**config.mk**
```make
export PLATFORM = ihp-sg13g2
export DESIGN_NAME = mmio_port_bank
export DESIGN_NICKNAME = d
export VERILOG_FILES = /design/src/rtl/mmio_port_bank_pkg.sv /design/src/rtl/mmio_port_bank_chg_detect.sv /design/src/rtl/mmio_port_bank.sv
export SDC_FILE = /design/constraint.sdc
export NUM_CORES = 1
export LEC_CHECK = 0
export BUFFER_PORTS_ARGS = -buffer_cell sg13g2_buf_2
export CORE_ASPECT_RATIO = 0.75
export CORE_UTILIZATION = 62
export CTS_CLUSTER_SIZE = 4
export DETAILED_ROUTE_END_ITERATION = 6
export PLACE_DENSITY = 0.85
export SYNTH_ARGS = -nofsm -noshare
export SYNTH_HDL_FRONTEND = slang
export SYNTH_SLANG_ARGS = --single-unit
```
**constraint.sdc**
```tcl
create_clock -name clk -period 3 [get_ports clk]
set_input_delay 0.15 -clock clk [delete_from_list [all_inputs] [get_ports clk]]
set_output_delay 0.15 -clock clk [all_outputs]
set_load 0.01 [all_outputs]
```
**src/rtl/mmio_port_bank_pkg.sv**
```systemverilog
// Shared defaults and address-map helpers for the MMIO port bank.
// Memory-side decoders import the same package so both views of the map agree.
package mmio_port_bank_pkg;

    localparam int DEF_ADDR_W  = 8;
    localparam int DEF_DATA_W  = 8;
    localparam int DEF_N_PORTS = 16;
    localparam int MAX_PORTS   = 16;

    localparam logic [7:0] DEF_OUT_BASE = 8'hE0;
    localparam logic [7:0] DEF_IN_BASE  = 8'hF0;
    localparam logic [7:0] DEF_CHG_BASE = 8'hD0;

    // Cycles after reset before input changes may raise a flag.
    localparam int WARM_CYCLES = 2;

    typedef enum logic [1:0] {
        REG_NONE,
        REG_OUT,
        REG_IN,
        REG_CHG
    } region_e;

    function automatic logic addr_match(input logic [31:0] addr,
                                        input logic [31:0] base,
                                        input int          idx);
        return addr == base + 32'(idx);
    endfunction

    function automatic logic ranges_overlap(input logic [31:0] a,
                                            input logic [31:0] b,
                                            input int          n);
        return (a < b + 32'(n)) && (b < a + 32'(n));
    endfunction

endpackage

```
**src/rtl/mmio_port_bank_chg_detect.sv**
```systemverilog
// One input lane: two-stage input capture plus a sticky change flag.
// A set and a clear in the same cycle leave the flag set.
module mmio_chg_detect
    import mmio_port_bank_pkg::*;
#(
    parameter int DATA_W = DEF_DATA_W
) (
    input  logic              clk,
    input  logic              reset,
    input  logic [DATA_W-1:0] pin,
    input  logic              set_en,
    input  logic              clr,
    output logic [DATA_W-1:0] in_q,
    output logic              flag
);

    logic [DATA_W-1:0] in_prev;

    always_ff @(posedge clk) begin
        if (reset) begin
            in_q    <= '0;
            in_prev <= '0;
            flag    <= 1'b0;
        end else begin
            in_q    <= pin;
            in_prev <= in_q;
            if (set_en && (in_q != in_prev)) begin
                flag <= 1'b1;
            end else if (clr) begin
                flag <= 1'b0;
            end
        end
    end

endmodule

```
**src/rtl/mmio_port_bank.sv**
```systemverilog
// Parametrised memory-mapped I/O port bank with per-input change flags.
// Optional interrupt request enabled by defining MMIO_IRQ_EN.
module mmio_port_bank
    import mmio_port_bank_pkg::*;
#(
    parameter int                ADDR_W   = DEF_ADDR_W,
    parameter int                DATA_W   = DEF_DATA_W,
    parameter int                N_PORTS  = DEF_N_PORTS,
    parameter logic [ADDR_W-1:0] OUT_BASE = ADDR_W'(DEF_OUT_BASE),
    parameter logic [ADDR_W-1:0] IN_BASE  = ADDR_W'(DEF_IN_BASE),
    parameter logic [ADDR_W-1:0] CHG_BASE = ADDR_W'(DEF_CHG_BASE)
) (
    input  logic                      clk,
    input  logic                      reset,
    input  logic [ADDR_W-1:0]         address,
    input  logic [DATA_W-1:0]         data_in,
    input  logic                      write,
    input  logic [N_PORTS*DATA_W-1:0] port_in,
    output logic [N_PORTS*DATA_W-1:0] port_out,
    output logic [DATA_W-1:0]         data_out,
    output logic                      rd_hit,
    output logic                      irq
);

    if (N_PORTS < 1 || N_PORTS > MAX_PORTS) begin : g_bad_n_ports
        $error("mmio_port_bank: N_PORTS must be 1..16");
    end
    if (ranges_overlap(32'(OUT_BASE), 32'(IN_BASE), N_PORTS) ||
        ranges_overlap(32'(OUT_BASE), 32'(CHG_BASE), N_PORTS) ||
        ranges_overlap(32'(IN_BASE), 32'(CHG_BASE), N_PORTS)) begin : g_bad_map
        $error("mmio_port_bank: OUT/IN/CHG address ranges overlap");
    end

    logic [DATA_W-1:0]  port_out_r [N_PORTS];
    logic [DATA_W-1:0]  in_q       [N_PORTS];
    logic [N_PORTS-1:0] flag;
    logic [N_PORTS-1:0] out_sel;
    logic [N_PORTS-1:0] in_sel;
    logic [N_PORTS-1:0] chg_sel;
    logic [1:0]         warm;
    region_e            region;
    logic [DATA_W-1:0]  rd_data_p0;
    logic [DATA_W-1:0]  data_out_p1;
    logic               rd_hit_p1;

    // Stage p0: address decode and read mux over current state.
    always_comb begin
        out_sel = '0;
        in_sel  = '0;
        chg_sel = '0;
        for (int i = 0; i < N_PORTS; i++) begin
            out_sel[i] = addr_match(32'(address), 32'(OUT_BASE), i);
            in_sel[i]  = addr_match(32'(address), 32'(IN_BASE), i);
            chg_sel[i] = addr_match(32'(address), 32'(CHG_BASE), i);
        end
    end

    always_comb begin
        region = REG_NONE;
        if (|out_sel) begin
            region = REG_OUT;
        end else if (|in_sel) begin
            region = REG_IN;
        end else if (|chg_sel) begin
            region = REG_CHG;
        end
    end

    always_comb begin
        rd_data_p0 = '0;
        for (int i = 0; i < N_PORTS; i++) begin
            case (region)
                REG_OUT: if (out_sel[i]) rd_data_p0 = port_out_r[i];
                REG_IN:  if (in_sel[i])  rd_data_p0 = in_q[i];
                REG_CHG: if (chg_sel[i]) rd_data_p0 = DATA_W'(flag[i]);
                default: ;
            endcase
        end
    end

    // Stage p1: registered read data and output ports.
    always_ff @(posedge clk) begin
        if (reset) begin
            data_out_p1 <= '0;
            rd_hit_p1   <= 1'b0;
        end else begin
            data_out_p1 <= rd_data_p0;
            rd_hit_p1   <= (region != REG_NONE);
        end
    end

    always_ff @(posedge clk) begin
        for (int i = 0; i < N_PORTS; i++) begin
            if (reset) begin
                port_out_r[i] <= '0;
            end else if (write && out_sel[i]) begin
                port_out_r[i] <= data_in;
            end
        end
    end

    always_ff @(posedge clk) begin
        if (reset) begin
            warm <= 2'(WARM_CYCLES);
        end else if (warm != 2'd0) begin
            warm <= warm - 2'd1;
        end
    end

    for (genvar g = 0; g < N_PORTS; g++) begin : g_lane
        mmio_chg_detect #(
            .DATA_W(DATA_W)
        ) u_chg (
            .clk   (clk),
            .reset (reset),
            .pin   (port_in[g*DATA_W +: DATA_W]),
            .set_en(warm == 2'd0),
            .clr   (write && chg_sel[g]),
            .in_q  (in_q[g]),
            .flag  (flag[g])
        );
        assign port_out[g*DATA_W +: DATA_W] = port_out_r[g];
    end

    assign data_out = data_out_p1;
    assign rd_hit   = rd_hit_p1;

`ifdef MMIO_IRQ_EN
    logic irq_p1;

    always_ff @(posedge clk) begin
        if (reset) begin
            irq_p1 <= 1'b0;
        end else begin
            irq_p1 <= |flag;
        end
    end

    assign irq = irq_p1;
`else
    assign irq = 1'b0;
`endif

endmodule
```
**ihp-sg13g2_excerpts/config.mk**
```make
# From ihp-sg13g2/config.mk (excerpt)
# A value set with ?= is a default, which the design's own settings replace.
export DONT_USE_CELLS += \
sg13g2_lgcp_1 \
sg13g2_sighold \
sg13g2_slgcp_1 \
sg13g2_dfrbp_2
export CORE_MARGIN ?= 17.5
export PLACE_DENSITY ?= 0.65
export MIN_ROUTING_LAYER    ?= Metal2
export MAX_ROUTING_LAYER    ?= Metal5
```
**ihp-sg13g2_excerpts/tech.lef**
```lef
# From ihp-sg13g2/lef/sg13g2_tech.lef (excerpt)
LAYER Metal1
  TYPE ROUTING ;
  DIRECTION HORIZONTAL ;
  PITCH 0.42 ;
  WIDTH 0.16 ;
END Metal1
LAYER Metal2
  TYPE ROUTING ;
  DIRECTION VERTICAL ;
  PITCH 0.48 ;
  WIDTH 0.20 ;
END Metal2
LAYER Metal3
  TYPE ROUTING ;
  DIRECTION HORIZONTAL ;
  PITCH 0.42 ;
  WIDTH 0.20 ;
END Metal3
LAYER Metal4
  TYPE ROUTING ;
  DIRECTION VERTICAL ;
  PITCH 0.48 ;
  WIDTH 0.20 ;
END Metal4
LAYER Metal5
  TYPE ROUTING ;
  DIRECTION HORIZONTAL ;
  PITCH 0.42 ;
  WIDTH 0.20 ;
END Metal5
# From ihp-sg13g2/lef/sg13g2_stdcell.lef (excerpt)
SITE CoreSite
  CLASS CORE ;
  SIZE 0.48 BY 3.78 ;
END CoreSite
```
**ihp-sg13g2_excerpts/setRC.tcl**
```tcl
# From ihp-sg13g2/setRC.tcl (excerpt)
# Resistance in kohm and capacitance in pF, per um of wire. Final timing uses extracted values instead.
set_layer_rc -layer Metal2 -resistance 2.53519E-03 -capacitance 1.69121E-04
set_layer_rc -layer Metal3 -resistance 1.54329E-03 -capacitance 1.82832E-04
set_layer_rc -layer Metal4 -resistance 6.31424E-04 -capacitance 1.66454E-04
set_layer_rc -layer Metal5 -resistance 6.84051E-04 -capacitance 8.57431E-05
set_wire_rc -signal -resistance 2.07259E-03 -capacitance 1.73072E-04
set_wire_rc -clock -resistance 2.48603E-03 -capacitance 1.44812E-04
```
**ihp-sg13g2_excerpts/cells.lib**
```liberty
/* An excerpt, not the whole library; the values are those that the flow read. It holds, for a
   selection of cell families, the type with the most total area after synthesis (run 1). It also
   covers part of the worst setup path after synthesis (run 1). Some of that path's arcs have their
   delay table, with only the index points near the path's slews and loads. Where several tables fit
   an arc's edges, the slowest sets its delay; tables that set no delay on this path are left out.
   Other cells, attributes and tables are omitted. */
/* ihp-sg13g2/lib/sg13g2_stdcell_typ_1p20V_25C.lib */
library (sg13g2_stdcell_typ_1p20V_25C) {
  delay_model : table_lookup;
  capacitive_load_unit (1,pf);
  leakage_power_unit : "1pW";
  time_unit : "1ns";
  voltage_unit : "1V";
  nom_temperature : 25;
  nom_voltage : 1.2;
  operating_conditions (sg13g2_stdcell_typ_1p20V_25C) {
    process : 1;
    temperature : 25;
    voltage : 1.2;
  }
  lu_table_template (TIMING_DELAY_7x7ds1) {
    variable_1 : input_net_transition;
    variable_2 : total_output_net_capacitance;
  }
  cell (sg13g2_buf_16) {
    area : 45.36;
    pin (X) {
      direction : "output";
      function : "A";
      max_capacitance : 4.8;
      timing () {
        related_pin : "A";
        timing_sense : positive_unate;
        timing_type : combinational;
        cell_rise (TIMING_DELAY_7x7ds1) {
          index_1 ("0.0186, 0.0966");
          index_2 ("0.001, 0.3744");
          values ( \
            "0.0559696, 0.129942", \
            "0.09361, 0.168776" \
          );
        }
        cell_fall (TIMING_DELAY_7x7ds1) {
          index_1 ("0.0186, 0.0966");
          index_2 ("0.001, 0.3744");
          values ( \
            "0.0631229, 0.12956", \
            "0.100157, 0.167888" \
          );
        }
      }
    }
    pin (A) {
      direction : "input";
      capacitance : 0.0170499;
      rise_capacitance : 0.0173358;
      fall_capacitance : 0.016764;
    }
  }
  cell (sg13g2_buf_4) {
    area : 14.5152;
    pin (X) {
      direction : "output";
      function : "A";
      max_capacitance : 1.2;
      timing () {
        related_pin : "A";
        timing_sense : positive_unate;
        timing_type : combinational;
        cell_fall (TIMING_DELAY_7x7ds1) {
          index_1 ("0.0186, 0.0966, 0.174");
          index_2 ("0.001, 0.0936");
          values ( \
            "0.0624446, 0.126646", \
            "0.0998451, 0.165055", \
            "0.124525, 0.191821" \
          );
        }
      }
    }
    pin (A) {
      direction : "input";
      capacitance : 0.00370215;
      rise_capacitance : 0.0038592;
      fall_capacitance : 0.00354511;
    }
  }
  cell (sg13g2_dfrbpq_1) {
    area : 48.9888;
    cell_leakage_power : 510.516;
    pin (Q) {
      direction : "output";
      function : "IQ";
      max_capacitance : 0.3;
    }
    pin (CLK) {
      direction : "input";
      capacitance : 0.00276968;
      rise_capacitance : 0.00296935;
      fall_capacitance : 0.00253673;
    }
    pin (D) {
      direction : "input";
      capacitance : 0.00141962;
      rise_capacitance : 0.00140953;
      fall_capacitance : 0.00142972;
    }
    pin (RESET_B) {
      direction : "input";
      capacitance : 0.00508666;
      rise_capacitance : 0.00509659;
      fall_capacitance : 0.00507838;
    }
    ff (IQ,IQN) {
      clear : "RESET_B'";
      clocked_on : "CLK";
      next_state : "D";
    }
  }
  cell (sg13g2_nand2b_1) {
    area : 9.072;
    cell_leakage_power : 128.618;
    pin (Y) {
      direction : "output";
      function : "!(!A_N*B)";
      max_capacitance : 0.3;
    }
    pin (A_N) {
      direction : "input";
      capacitance : 0.00224218;
      rise_capacitance : 0.0022721;
      fall_capacitance : 0.00221226;
    }
    pin (B) {
      direction : "input";
      capacitance : 0.00302537;
      rise_capacitance : 0.00314371;
      fall_capacitance : 0.00290704;
    }
  }
  cell (sg13g2_nand3_1) {
    area : 9.072;
    pin (Y) {
      direction : "output";
      function : "!(A*B*C)";
      max_capacitance : 0.3;
      timing () {
        related_pin : "C";
        timing_sense : negative_unate;
        timing_type : combinational;
        cell_fall (TIMING_DELAY_7x7ds1) {
          index_1 ("0.0186, 0.0966");
          index_2 ("0.001, 0.0234");
          values ( \
            "0.0571511, 0.192513", \
            "0.0828929, 0.223763" \
          );
        }
      }
    }
    pin (A) {
      direction : "input";
      capacitance : 0.00287977;
      rise_capacitance : 0.00291574;
      fall_capacitance : 0.0028438;
    }
    pin (B) {
      direction : "input";
      capacitance : 0.00300949;
      rise_capacitance : 0.00311491;
      fall_capacitance : 0.00290407;
    }
    pin (C) {
      direction : "input";
      capacitance : 0.00297917;
      rise_capacitance : 0.00310025;
      fall_capacitance : 0.00285809;
    }
  }
  cell (sg13g2_nor2_2) {
    area : 10.8864;
    pin (Y) {
      direction : "output";
      function : "!(A+B)";
      max_capacitance : 0.3;
      timing () {
        related_pin : "B";
        timing_sense : negative_unate;
        timing_type : combinational;
        cell_rise (TIMING_DELAY_7x7ds1) {
          index_1 ("0.0186, 0.0966");
          index_2 ("0.001, 0.0234, 0.039");
          values ( \
            "0.0310609, 0.0993172, 0.144975", \
            "0.0515849, 0.133242, 0.179925" \
          );
        }
      }
    }
    pin (A) {
      direction : "input";
      capacitance : 0.00580332;
      rise_capacitance : 0.0057576;
      fall_capacitance : 0.00584904;
    }
    pin (B) {
      direction : "input";
      capacitance : 0.00560432;
      rise_capacitance : 0.00575112;
      fall_capacitance : 0.00545751;
    }
  }
  cell (sg13g2_nor2b_1) {
    area : 9.072;
    cell_leakage_power : 130.258;
    pin (Y) {
      direction : "output";
      function : "!(A+!B_N)";
      max_capacitance : 0.3;
    }
    pin (A) {
      direction : "input";
      capacitance : 0.00292348;
      rise_capacitance : 0.00299738;
      fall_capacitance : 0.00284958;
    }
    pin (B_N) {
      direction : "input";
      capacitance : 0.00226593;
      rise_capacitance : 0.00229613;
      fall_capacitance : 0.00223574;
    }
  }
  cell (sg13g2_nor3_2) {
    area : 16.3296;
    pin (Y) {
      direction : "output";
      function : "!(A+B+C)";
      max_capacitance : 0.6;
      timing () {
        related_pin : "B";
        timing_sense : negative_unate;
        timing_type : combinational;
        cell_rise (TIMING_DELAY_7x7ds1) {
          index_1 ("0.0186, 0.0966");
          index_2 ("0.001, 0.0468");
          values ( \
            "0.0646975, 0.269395", \
            "0.0892436, 0.298488" \
          );
        }
      }
    }
    pin (A) {
      direction : "input";
      capacitance : 0.00575969;
      rise_capacitance : 0.00569391;
      fall_capacitance : 0.00582547;
    }
    pin (B) {
      direction : "input";
      capacitance : 0.0057518;
      rise_capacitance : 0.00575015;
      fall_capacitance : 0.00575344;
    }
    pin (C) {
      direction : "input";
      capacitance : 0.00557185;
      rise_capacitance : 0.00574315;
      fall_capacitance : 0.00540054;
    }
  }
  cell (sg13g2_o21ai_1) {
    area : 9.072;
    cell_leakage_power : 126.64;
    pin (Y) {
      direction : "output";
      function : "!((A1+A2)*B1)";
      max_capacitance : 0.3;
      timing () {
        related_pin : "B1";
        timing_sense : negative_unate;
        timing_type : combinational;
        when : "(!A1 * A2)";
        cell_rise (TIMING_DELAY_7x7ds1) {
          index_1 ("0.0186, 0.0966");
          index_2 ("0.001, 0.0234");
          values ( \
            "0.0262113, 0.103863", \
            "0.049992, 0.147256" \
          );
        }
      }
    }
    pin (A1) {
      direction : "input";
      capacitance : 0.00337155;
      rise_capacitance : 0.00346418;
      fall_capacitance : 0.00327892;
    }
    pin (A2) {
      direction : "input";
      capacitance : 0.0033406;
      rise_capacitance : 0.00352754;
      fall_capacitance : 0.00315366;
    }
    pin (B1) {
      direction : "input";
      capacitance : 0.00320963;
      rise_capacitance : 0.00329962;
      fall_capacitance : 0.00311964;
    }
  }
  cell (sg13g2_xnor2_1) {
    area : 14.5152;
    cell_leakage_power : 194.767;
    pin (Y) {
      direction : "output";
      function : "!(A^B)";
      max_capacitance : 0.3;
    }
    pin (A) {
      direction : "input";
      capacitance : 0.00562179;
      rise_capacitance : 0.00565498;
      fall_capacitance : 0.0055886;
    }
    pin (B) {
      direction : "input";
      capacitance : 0.00508831;
      rise_capacitance : 0.00510961;
      fall_capacitance : 0.00506701;
    }
  }
}
```
==> Word level (Yosys, flattened, before mapping) <==
Memories as Yosys holds them, arrays and structs flattened.
Index checks and enable logic that the tools add are counted.
{ "totals": {"reg_bits": 283, "word_cells": 371, "in_bits": 147, "ramBits": 128, "memories": 1} }
{ "op_classes": {"reduce_logical": 70, "n_bitwise": 16, "muxes": 165, "n_eq_ne": 67, "add_sub_neg": 1} }
{ "memory_table": {"columns": ["name", "depth", "word_bits", "rd", "rd_clocked_by_memory_dff", "wr", "line_no", "rtl"], "rows": [
  ["port_out_r", 16, 8, 16, 0, 16, "mmio_port_bank.sv:34", "logic [DATA_W-1:0] port_out_r [N_PORTS];"]
]} }
{ "op_table": {"columns": ["op", "count"], "rows": [
  ["8-bit 2-to-1 mux", 63],
  ["8-bit == test (second input constant)", 48],
  ["8-bit one-hot mux with 3 select lines", 16],
  ["8-bit != test", 16],
  ["1-bit 2-to-1 mux", 83],
  ["1-bit logical AND", 48],
  ["16-bit OR reduction", 3],
  ["2-bit nonzero test", 18],
  ["1-bit OR", 16],
  ["2-bit 2-to-1 mux", 3],
  ["2-bit == test (second input constant)", 2],
  ["2-bit by 1-bit == test with 1-bit output (second input constant)", 1],
  ["2-bit zero test", 1],
  ["2-bit by 1-bit subtractor with 2-bit output (second input constant)", 1]
]} }

==> Depth between registers and ports, before layout <==
Gate-level depths: netlist (run 1).
{ "depth": {"ltp_word": 37, "depth_mapped": 11, "ltp_nobuf": 6} }

==> Cells and area by module <==
Synthesis (run 1) repeated with hierarchy kept, for this count alone.
{ "unflattened": {"hier_cells": 1743, "area_unflattened_um2": 34919.9} }
{ "by_module_without_submodules": {"columns": ["module", "instances", "cells_each", "seq_area_each_um2", "area_each_um2"], "rows": [
  ["mmio_chg_detect", 16, 50, 832.8, 1177.5],
  ["mmio_port_bank", 1, 943, 6809.4, 16079.2]
]} }

==> Worst setup path after synthesis (run 1) <==
Ideal clock, no wire load.
{ "synth_path": {"path_type": "input -> register", "from": "input port address[7]", "to": "memory port_out_r[0][13] (netlist bit)", "t_required_ps": 2873, "n_path_buf": 5, "setup_ps": 127, "arrival_ps": 1041, "slack_ps": 1832, "cell_stages": 11, "path_cell_list": "buf_8 > nand3_1 > nor2_2 > nand3_1 > buf_4 > buf_16 > nor3_2 > buf_8 > buf_16 > nand2_2 > o21ai_1"} }
{ "synth_lines": {"columns": ["item", "line_no", "rtl"], "rows": [
  ["from (decl)", "mmio_port_bank.sv:15", "input logic [ADDR_W-1:0] address,"],
  ["to (decl)", "mmio_port_bank.sv:34", null]
]} }

==> Worst setup path after layout (run 1) <==
{ "layout_path": {"from": "input port reset", "to": "register g_lane[10].u_chg.in_q[1]"} }
{ "layout_lines": {"columns": ["item", "line_no", "rtl"], "rows": [
  ["from (decl)", "mmio_port_bank.sv:14", "input logic reset,"],
  ["to (signal assigned)", "mmio_port_bank_chg_detect.sv:25", "in_q <= pin;"],
  ["to (decl)", "mmio_port_bank_chg_detect.sv:13", "output logic [DATA_W-1:0] in_q,"]
]} }
No word-level cell between the ends.

==> The excerpt's cells in the synthesized netlist (run 1) <==
{ "synth_cell_usage": {"columns": ["cell", "count", "area_um2"], "rows": [
  ["dfrbpq_1", 411, 20134.4],
  ["nor2b_1", 267, 2422.2],
  ["o21ai_1", 185, 1678.3],
  ["xnor2_1", 112, 1625.7],
  ["nand2b_1", 141, 1279.2],
  ["nand3_1", 67, 607.8],
  ["buf_4", 21, 304.8],
  ["buf_16", 5, 226.8],
  ["nor3_2", 8, 130.6],
  ["nor2_2", 11, 119.8],
  ["types not in the excerpt (25)", 623, 6731.7],
  ["all cells", 1851, 35261.4]
]} }

==> Worst setup path after synthesis (run 1), arc by arc <==
Ideal clock, no wire load.
{ "synth_path_start": {"path_type": "input -> register", "input_arrival_ns": 0.1500} }
{ "synth_path_arcs": {"columns": ["cell", "arc", "edge_in_out", "in_slew_ns", "output_load_pF", "cell_delay_ns"], "rows": [
  ["buf_8", "A->X", "rise->rise", 0.0000, 0.0144, 0.0521],
  ["nand3_1", "C->Y", "rise->fall", 0.0199, 0.0083, 0.1015],
  ["nor2_2", "B->Y", "fall->rise", 0.0914, 0.0119, 0.0894],
  ["nand3_1", "C->Y", "rise->fall", 0.0773, 0.0036, 0.0924],
  ["buf_4", "A->X", "fall->fall", 0.0591, 0.0516, 0.1172],
  ["buf_16", "A->X", "fall->fall", 0.0540, 0.0580, 0.0902],
  ["nor3_2", "B->Y", "fall->rise", 0.0278, 0.0087, 0.1022],
  ["buf_8", "A->X", "rise->rise", 0.0919, 0.0359, 0.1053],
  ["buf_16", "A->X", "rise->rise", 0.0343, 0.0397, 0.0712],
  ["nand2_2", "B->Y", "rise->fall", 0.0245, 0.0031, 0.0400],
  ["o21ai_1", "B1->Y", "fall->rise", 0.0252, 0.0014, 0.0297]
]} }
{ "synth_path_end": {"arrival_ns": 1.0411, "t_required_ns": 2.8732, "slack_ns": 1.8320} }

==> impl_metrics.env, run 1 <==
export IMPL_r2r_start="warm[0]$_SDFFE_PP0P_"
export IMPL_ys_dominant_reg_cell="dfrbpq_1"
export IMPL_cts_buffers_inserted=120
export IMPL_crit_start="reset"
export IMPL_violations="fanout limit"
export IMPL_rsz0062_at_grt="false"
export IMPL_max_slew_margin_pct=75.3
export IMPL_end_kind="flop"
export IMPL_cts_buffer_depth=3
export IMPL_leakagePower_nw=996
export IMPL_fmax_mhz=471
export IMPL_drv_fanout=1
export IMPL_hold_viol_final=0
export IMPL_viasPerCell=6.63
export IMPL_path_max_fanout=8
export IMPL_h_tree_depth=4
export IMPL_dr_wl_metal3_um=44200
export IMPL_vias=18800
export IMPL_max_vdd_ir_drop_mv=11.2
export IMPL_grt_max_degree=17
export IMPL_wire_per_inst_um=38.7
export IMPL_detail_route_antenna_nets=0
export IMPL_ys_warn_count=1
export IMPL_layoutNonFillerInstCount=2832
export IMPL_crit_path_end="g_lane[10].u_chg.in_q[1]$_SDFF_PP0_"
export IMPL_wirelength_um=110000
export IMPL_power_density_nw_per_um2=359
export IMPL_start_util_pct=62.8
export IMPL_grt_total_usage_pct=18.6
export IMPL_nets=2971
export IMPL_cts_setup_buffers=0
export IMPL_tap_cells=0
export IMPL_power_mw=17.3
export IMPL_grt_pass1_vias=17800
export IMPL_min_period_ps=2130
export IMPL_dieArea_sq_um=75000
export IMPL_critPathKind="primary input to flop"
export IMPL_clk_pin_slew_ps=30
export IMPL_cp_arrival_ps=2410
export IMPL_synth_cell_types=35
export IMPL_fin_crit_sh_pct=70.8
export IMPL_drive_gt1_share_pct=15.4
export IMPL_dp_cells=2565
export IMPL_required_ps=3290
export IMPL_die_h_um=242
export IMPL_hold_path_depth=3
export IMPL_max_cap_viol_count=0
export IMPL_cts_tree="built"
export IMPL_fin_setup_tns_ps=0
export IMPL_clock_skew_ps=13.4
export IMPL_area_growth_pct=36.3
export IMPL_place_congestion=0.579
export IMPL_port_buffers=283
export IMPL_regToRegSetupSlack_ps=1610
export IMPL_r2r_end="g_lane[0].u_chg.flag$_SDFFE_PP0P_"
export IMPL_first_pass_iters=5
export IMPL_ys_seq_area_share_pct=57.1
export IMPL_synth_area_per_cell_sq_um=19.1
export IMPL_clock_sinks=411
export IMPL_synth_ff_latch_count=411
export IMPL_wl_metal4_um=13300
export IMPL_synth_area_sq_um=35300
export IMPL_wl_metal2_um=50400
export IMPL_fp_row_count=54
export IMPL_rr_worst_depth=5
export IMPL_design_area_sq_um=48100
export IMPL_grt_ovfl_total=0
export IMPL_start_kind="primary input"
export IMPL_die_w_um=310
export IMPL_setup_viol=0
export IMPL_drc=0
export IMPL_io_pins=285
export IMPL_hpwl_um=69400
export IMPL_synthCells=1851
export IMPL_place_area_sq_um=40000
export IMPL_status="complete, but fails checks"
export IMPL_clock_root_buffer="buf_8"
export IMPL_grt_antenna_before_repair=2
export IMPL_worst_pin_slew_ps=620
export IMPL_hp_class="primary input to flop"
export IMPL_post_cts_resized=0
export IMPL_clkLatencyLatePin_ps=430
export IMPL_grt_first_pass_wirelength_um=155000
export IMPL_antenna_cells=0
export IMPL_drtIter0Drc=2323
export IMPL_slew_viol_final=0
export IMPL_coreArea_sq_um=56100
final cells by class:
class	count	area (sq um)
sequential	411	20100
multi-input combinational	1265	12900
timing repair buffer	604	6140
inverter	10	58.1
clock inverter	1	5.44
clock buffer	129	5830
tie	412	2990
fill	1563	8060
how the worst min path moves through the flow:
stage / start / end / slack [ps]
2_1_floorplan: port_in[0] / g_lane[0].u_chg.in_q[0]$_SDFF_PP0_ / 240
3_3_place_gp: warm[0]$_SDFFE_PP0P_ / warm[0]$_SDFFE_PP0P_ / 260
3_5_place_dp: warm[0]$_SDFFE_PP0P_ / warm[0]$_SDFFE_PP0P_ / 270
4_1_cts: address[6] / rd_hit$_SDFF_PP0_ / 20
5_1_grt: address[6] / rd_hit$_SDFF_PP0_ / 20
6_report: address[6] / rd_hit$_SDFF_PP0_ / 50
sequential cells by signal, summed over array words and instances (netlist names):
name                  cells
g_lane.u_chg.in_prev    128
data_out                  8
g_lane.u_chg.in_q       128
rd_hit                    1
warm                      2
g_lane.u_chg.flag        16
port_out_r              128
placed cells by master (no fill, tap or decap), types with 13 or more instances in the layout:
| cell | count |
|---|---|
| o21ai_1 | 185 |
| buf_16 | 128 |
| mux2_1 | 48 |
| dlygate4sd3_1 | 137 |
| a22oi_1 | 40 |
| buf_2 | 283 |
| nand4_1 | 40 |
| buf_1 | 184 |
| xnor2_1 | 112 |
| nand2_1 | 167 |
| and2_1 | 13 |
| nand2b_1 | 141 |
| nor2_1 | 33 |
| a21oi_1 | 52 |
| nand3_1 | 67 |
| dfrbpq_1 | 411 |
| nor2b_1 | 267 |
| a221oi_1 | 20 |
| tiehi | 411 |
| xor2_1 | 16 |
critical path, cell delays in order:
cell           delay [ps]
dlygate4sd3_1         350
buf_2                 110
buf_1                 190
buf_1                 180
buf_1                 200
buf_1                 250
buf_1                 220
buf_1                 200
buf_1                 190
buf_1                 210
nor2b_1               150
synth_stat cells (2+ instances only):
library cell / count / area, sq um
a21o_1: 6 / 76.2
a21oi_1: 52 / 472
a221oi_1: 20 / 290
a22oi_1: 40 / 434
and2_1: 13 / 118
and3_1: 3 / 38.1
and4_1: 3 / 43.5
buf_1: 73 / 530
buf_16: 5 / 227
buf_2: 30 / 272
buf_4: 21 / 305
buf_8: 34 / 802
dfrbpq_1: 411 / 20100
inv_1: 8 / 43.5
inv_2: 2 / 14.5
mux2_1: 48 / 871
mux4_1: 9 / 343
nand2_1: 167 / 1210
nand2_2: 4 / 43.5
nand2b_1: 141 / 1280
nand3_1: 67 / 608
nand3b_1: 2 / 25.4
nand4_1: 40 / 435
nor2_1: 33 / 240
nor2_2: 11 / 120
nor2b_1: 267 / 2420
nor3_1: 6 / 54.4
nor3_2: 8 / 131
nor4_1: 10 / 109
o21ai_1: 185 / 1680
or2_1: 2 / 18.1
xnor2_1: 112 / 1630
xor2_1: 16 / 232
per-stage QoR:
step	utilization [%]	setup WS, ps	hold WS (ps)
5_1_grt	85.6	761	21.8
3_5_place_dp	71.3	955	269
3_3_place_gp	71.3	1000	258
2_1_floorplan	-	1830	240
6_report	85.6	875	48.2
4_1_cts	85.6	1080	19.3
routing by layer:
layer	vias up	global-route usage, %	part of all wire, %
Metal1	8048	-	-
Metal2	8839	46.3	46
Metal4	142	3.08	12
Metal3	1750	26.9	40
Metal5	-	0.562	1.5
cells by family after synthesis:
family                    Yosys count  synth area share (%)
muxes                              57                  3.44
and+or+nand+nor                   777                  19.6
xor gates and xnor gates          128                  5.27
buffers and inverters             173                  6.22
AOI/OAI and AO/OA                 303                  8.37
DFF                               411                  57.1
other                               2                0.0412
where the power goes:
part           internal (mW)  total (mW)  switching [mW]
Clock                   6.19        8.66            2.48
Sequential              7.62        7.74           0.123
Combinational          0.403       0.859           0.456
Total                   14.2        17.3            3.05
what timing repair did:
item | in CTS | in global routing
hold endpoints to repair | 151 | 0
setup endpoints to repair | 0 | 0
hold buffers | 137 | 0
(Power assumes the default switching activity.)
==> inputs of run 2 (changes only) <==
CORE_UTILIZATION = 52   (was 62)
PLACE_DENSITY = 0.75   (was 0.85)
clock period = 1.9 ns   (was 3 ns; I/O delays follow)
==> run 2 against run 1 <==
Against the previous run: the flow still finishes with violations (fanout limit); first-iteration DRC count fell by 48%; global-route usage fell by 4.9 points; sequential share of layout area fell by 0.13 points; final cell count is 0.56% higher; sequential cell count unchanged; non-clock buffer count grew 16; critical path depth fell by 1; count of clock-buffer cells in the layout stayed put; worst setup slack worse by 500 ps; core utilization fell by 14 points; clock skew barely moved; sequential power increased by 58%; critical path type unchanged.
==> impl_metrics.env, run 2 (synthesis results as in run 1) <==
export IMPL_port_buffers=283
export IMPL_min_period_ps=1520
export IMPL_drive_gt1_share_pct=15.7
export IMPL_start_kind="primary input"
export IMPL_crit_chain="buf_2 > nand3_1 > nor2_2 > nand3_1 > buf_1 > buf_2 > nor2_2 > buf_1 > nand2_1 > o21ai_1"
export IMPL_fmax_mhz=658
export IMPL_fillers=2736
export IMPL_setup_viol=0
export IMPL_hold_viol_final=0
export IMPL_power_density_nw_per_um2=557
export IMPL_detail_route_antenna_nets=0
export IMPL_grt_first_pass_wirelength_um=135000
export IMPL_layout_common_cells="dfrbpq_1 (411), tiehi (411), buf_2 (292)"
export IMPL_clkLatencyLatePin_ps=340
export IMPL_hpwl_um=71100
export IMPL_grt_busiest_layer="Metal2"
export IMPL_antenna_cells=0
export IMPL_cp_arrival_ps=1730
export IMPL_timing_final_ws_setup_ps=379
export IMPL_grt_max_degree=17
export IMPL_grt_ovfl_total=0
export IMPL_grt_util_metal2_pct=31.9
export IMPL_die_w_um=336
export IMPL_cts_buffers_inserted=120
export IMPL_top_regs="g_lane.u_chg.in_prev x128, g_lane.u_chg.in_q x128, port_out_r x128"
export IMPL_start_util_pct=52.7
export IMPL_end_kind="flop"
export IMPL_wirelength_um=93500
export IMPL_fin_crit_sh_pct=80.0
export IMPL_tap_cells=0
export IMPL_post_route_util_pct=72.1
export IMPL_nets=2987
export IMPL_h_tree_depth=4
export IMPL_drc=0
export IMPL_power_mw=26.9
export IMPL_metal4_usage_pct=0.313
export IMPL_grt_pass1_vias=16500
export IMPL_multi_input_area_sq_um=12900
export IMPL_grt_antenna_before_repair=0
export IMPL_dp_cells=2582
export IMPL_drtIter0Drc=1207
export IMPL_dieArea_sq_um=87500
export IMPL_cts_setup_buffers=0
export IMPL_clock_sinks=411
export IMPL_post_cts_resized=0
export IMPL_drv_fanout=1
export IMPL_hp_class="primary input to flop"
export IMPL_rsz0062_at_grt="false"
export IMPL_layoutNonFillerInstCount=2848
export IMPL_viasPerCell=5.76
export IMPL_clk_pin_slew_ps=20
export IMPL_fp_row_count=59
export IMPL_cts_buffer_depth=3
export IMPL_io_pins=285
export IMPL_place_congestion=0.586
export IMPL_clock_skew_ps=13.2
export IMPL_slew_viol_final=0
export IMPL_coreArea_sq_um=66900
export IMPL_clock_root_buffer="buf_16"
export IMPL_first_pass_iters=5
export IMPL_wire_per_inst_um=32.8
export IMPL_die_h_um=261
export IMPL_dp_worst_setup_slack_ps=163
export IMPL_path_max_fanout=8
export IMPL_area_growth_pct=36.8
export IMPL_required_ps=2110
export IMPL_vias=16400
export IMPL_max_slew_margin_pct=81.0
export IMPL_metal3_usage_pct=23.0
export IMPL_ff_latch_area_sq_um=20100
export IMPL_grt_total_usage_pct=13.7
export IMPL_critPathKind="primary input to flop"
export IMPL_leakagePower_nw=1600
export IMPL_cts_hold_buf=136
export IMPL_worst_pin_slew_ps=475
export IMPL_cts_tree="built"
export IMPL_fin_setup_tns_ps=0
export IMPL_max_vdd_ir_drop_mv=12.2
export IMPL_max_cap_viol_count=0
export IMPL_violations="fanout limit"
export IMPL_critical_path_max_stage_delay_ps=290
export IMPL_status="complete, but fails checks"
export IMPL_slowest_stage="nand3_1"
==> run 2: power by group <==
| part | total [mW] | switching [mW] | internal, mW |
|---|---|---|---|
| clock network | 13.4 | 3.56 | 9.80 |
| logic | 1.30 | 0.653 | 0.642 |
| registers | 12.2 | 0.170 | 12.0 |
| total | 26.9 | 4.38 | 22.5 |
==> run 2: critical path: cells and delay by family <==
family	cells	cell delay [ps]
and+or+nand+nor	5	910
buffers and inverters	4	670
AOI/OAI and AO/OA	1	50
==> run 2: final timing paths <==
kind                                                       from                               to  slack, ps  cells past startpoint
worst min-delay path                                      reset           data_out[5]$_SDFF_PP0_         90                      4
worst max register to register  port_out_r[1][52]$_SDFFCE_PN0P_           data_out[4]$_SDFF_PP0_        640                      6
worst min register to register             warm[0]$_SDFFE_PP0P_             warm[0]$_SDFFE_PP0P_        290                      1
worst max-delay path                                 address[7]  port_out_r[0][55]$_SDFFCE_PN0P_        380                     10
==> run 2: final cells by class <==
cell class / instances / share of cell area [%]
Sequential cell: 411 / 41.7
Multi-Input combinational cell: 1265 / 26.8
Timing Repair Buffer: 620 / 13.0
Clock buffer: 129 / 12.1
Tie cell: 412 / 6.20
Inverter: 10 / 0.120
Clock inverter: 1 / 0.0113
==> run 2: routing by layer <==
layer	vias to the layer above	wire length (um)
Metal2	7522	45200
Metal3	741	42600
Metal1	8109	-
Metal4	46	4910
Metal5	-	844
==> run 2: through the flow <==
step                      hold WS, ps  instance area (sq um)
after floorplan                   185                  38200
after global placement            250                  40200
after detailed placement          249                  40200
after CTS                        55.6                  48200
after global routing             51.8                  48200
final                            85.1                  48200
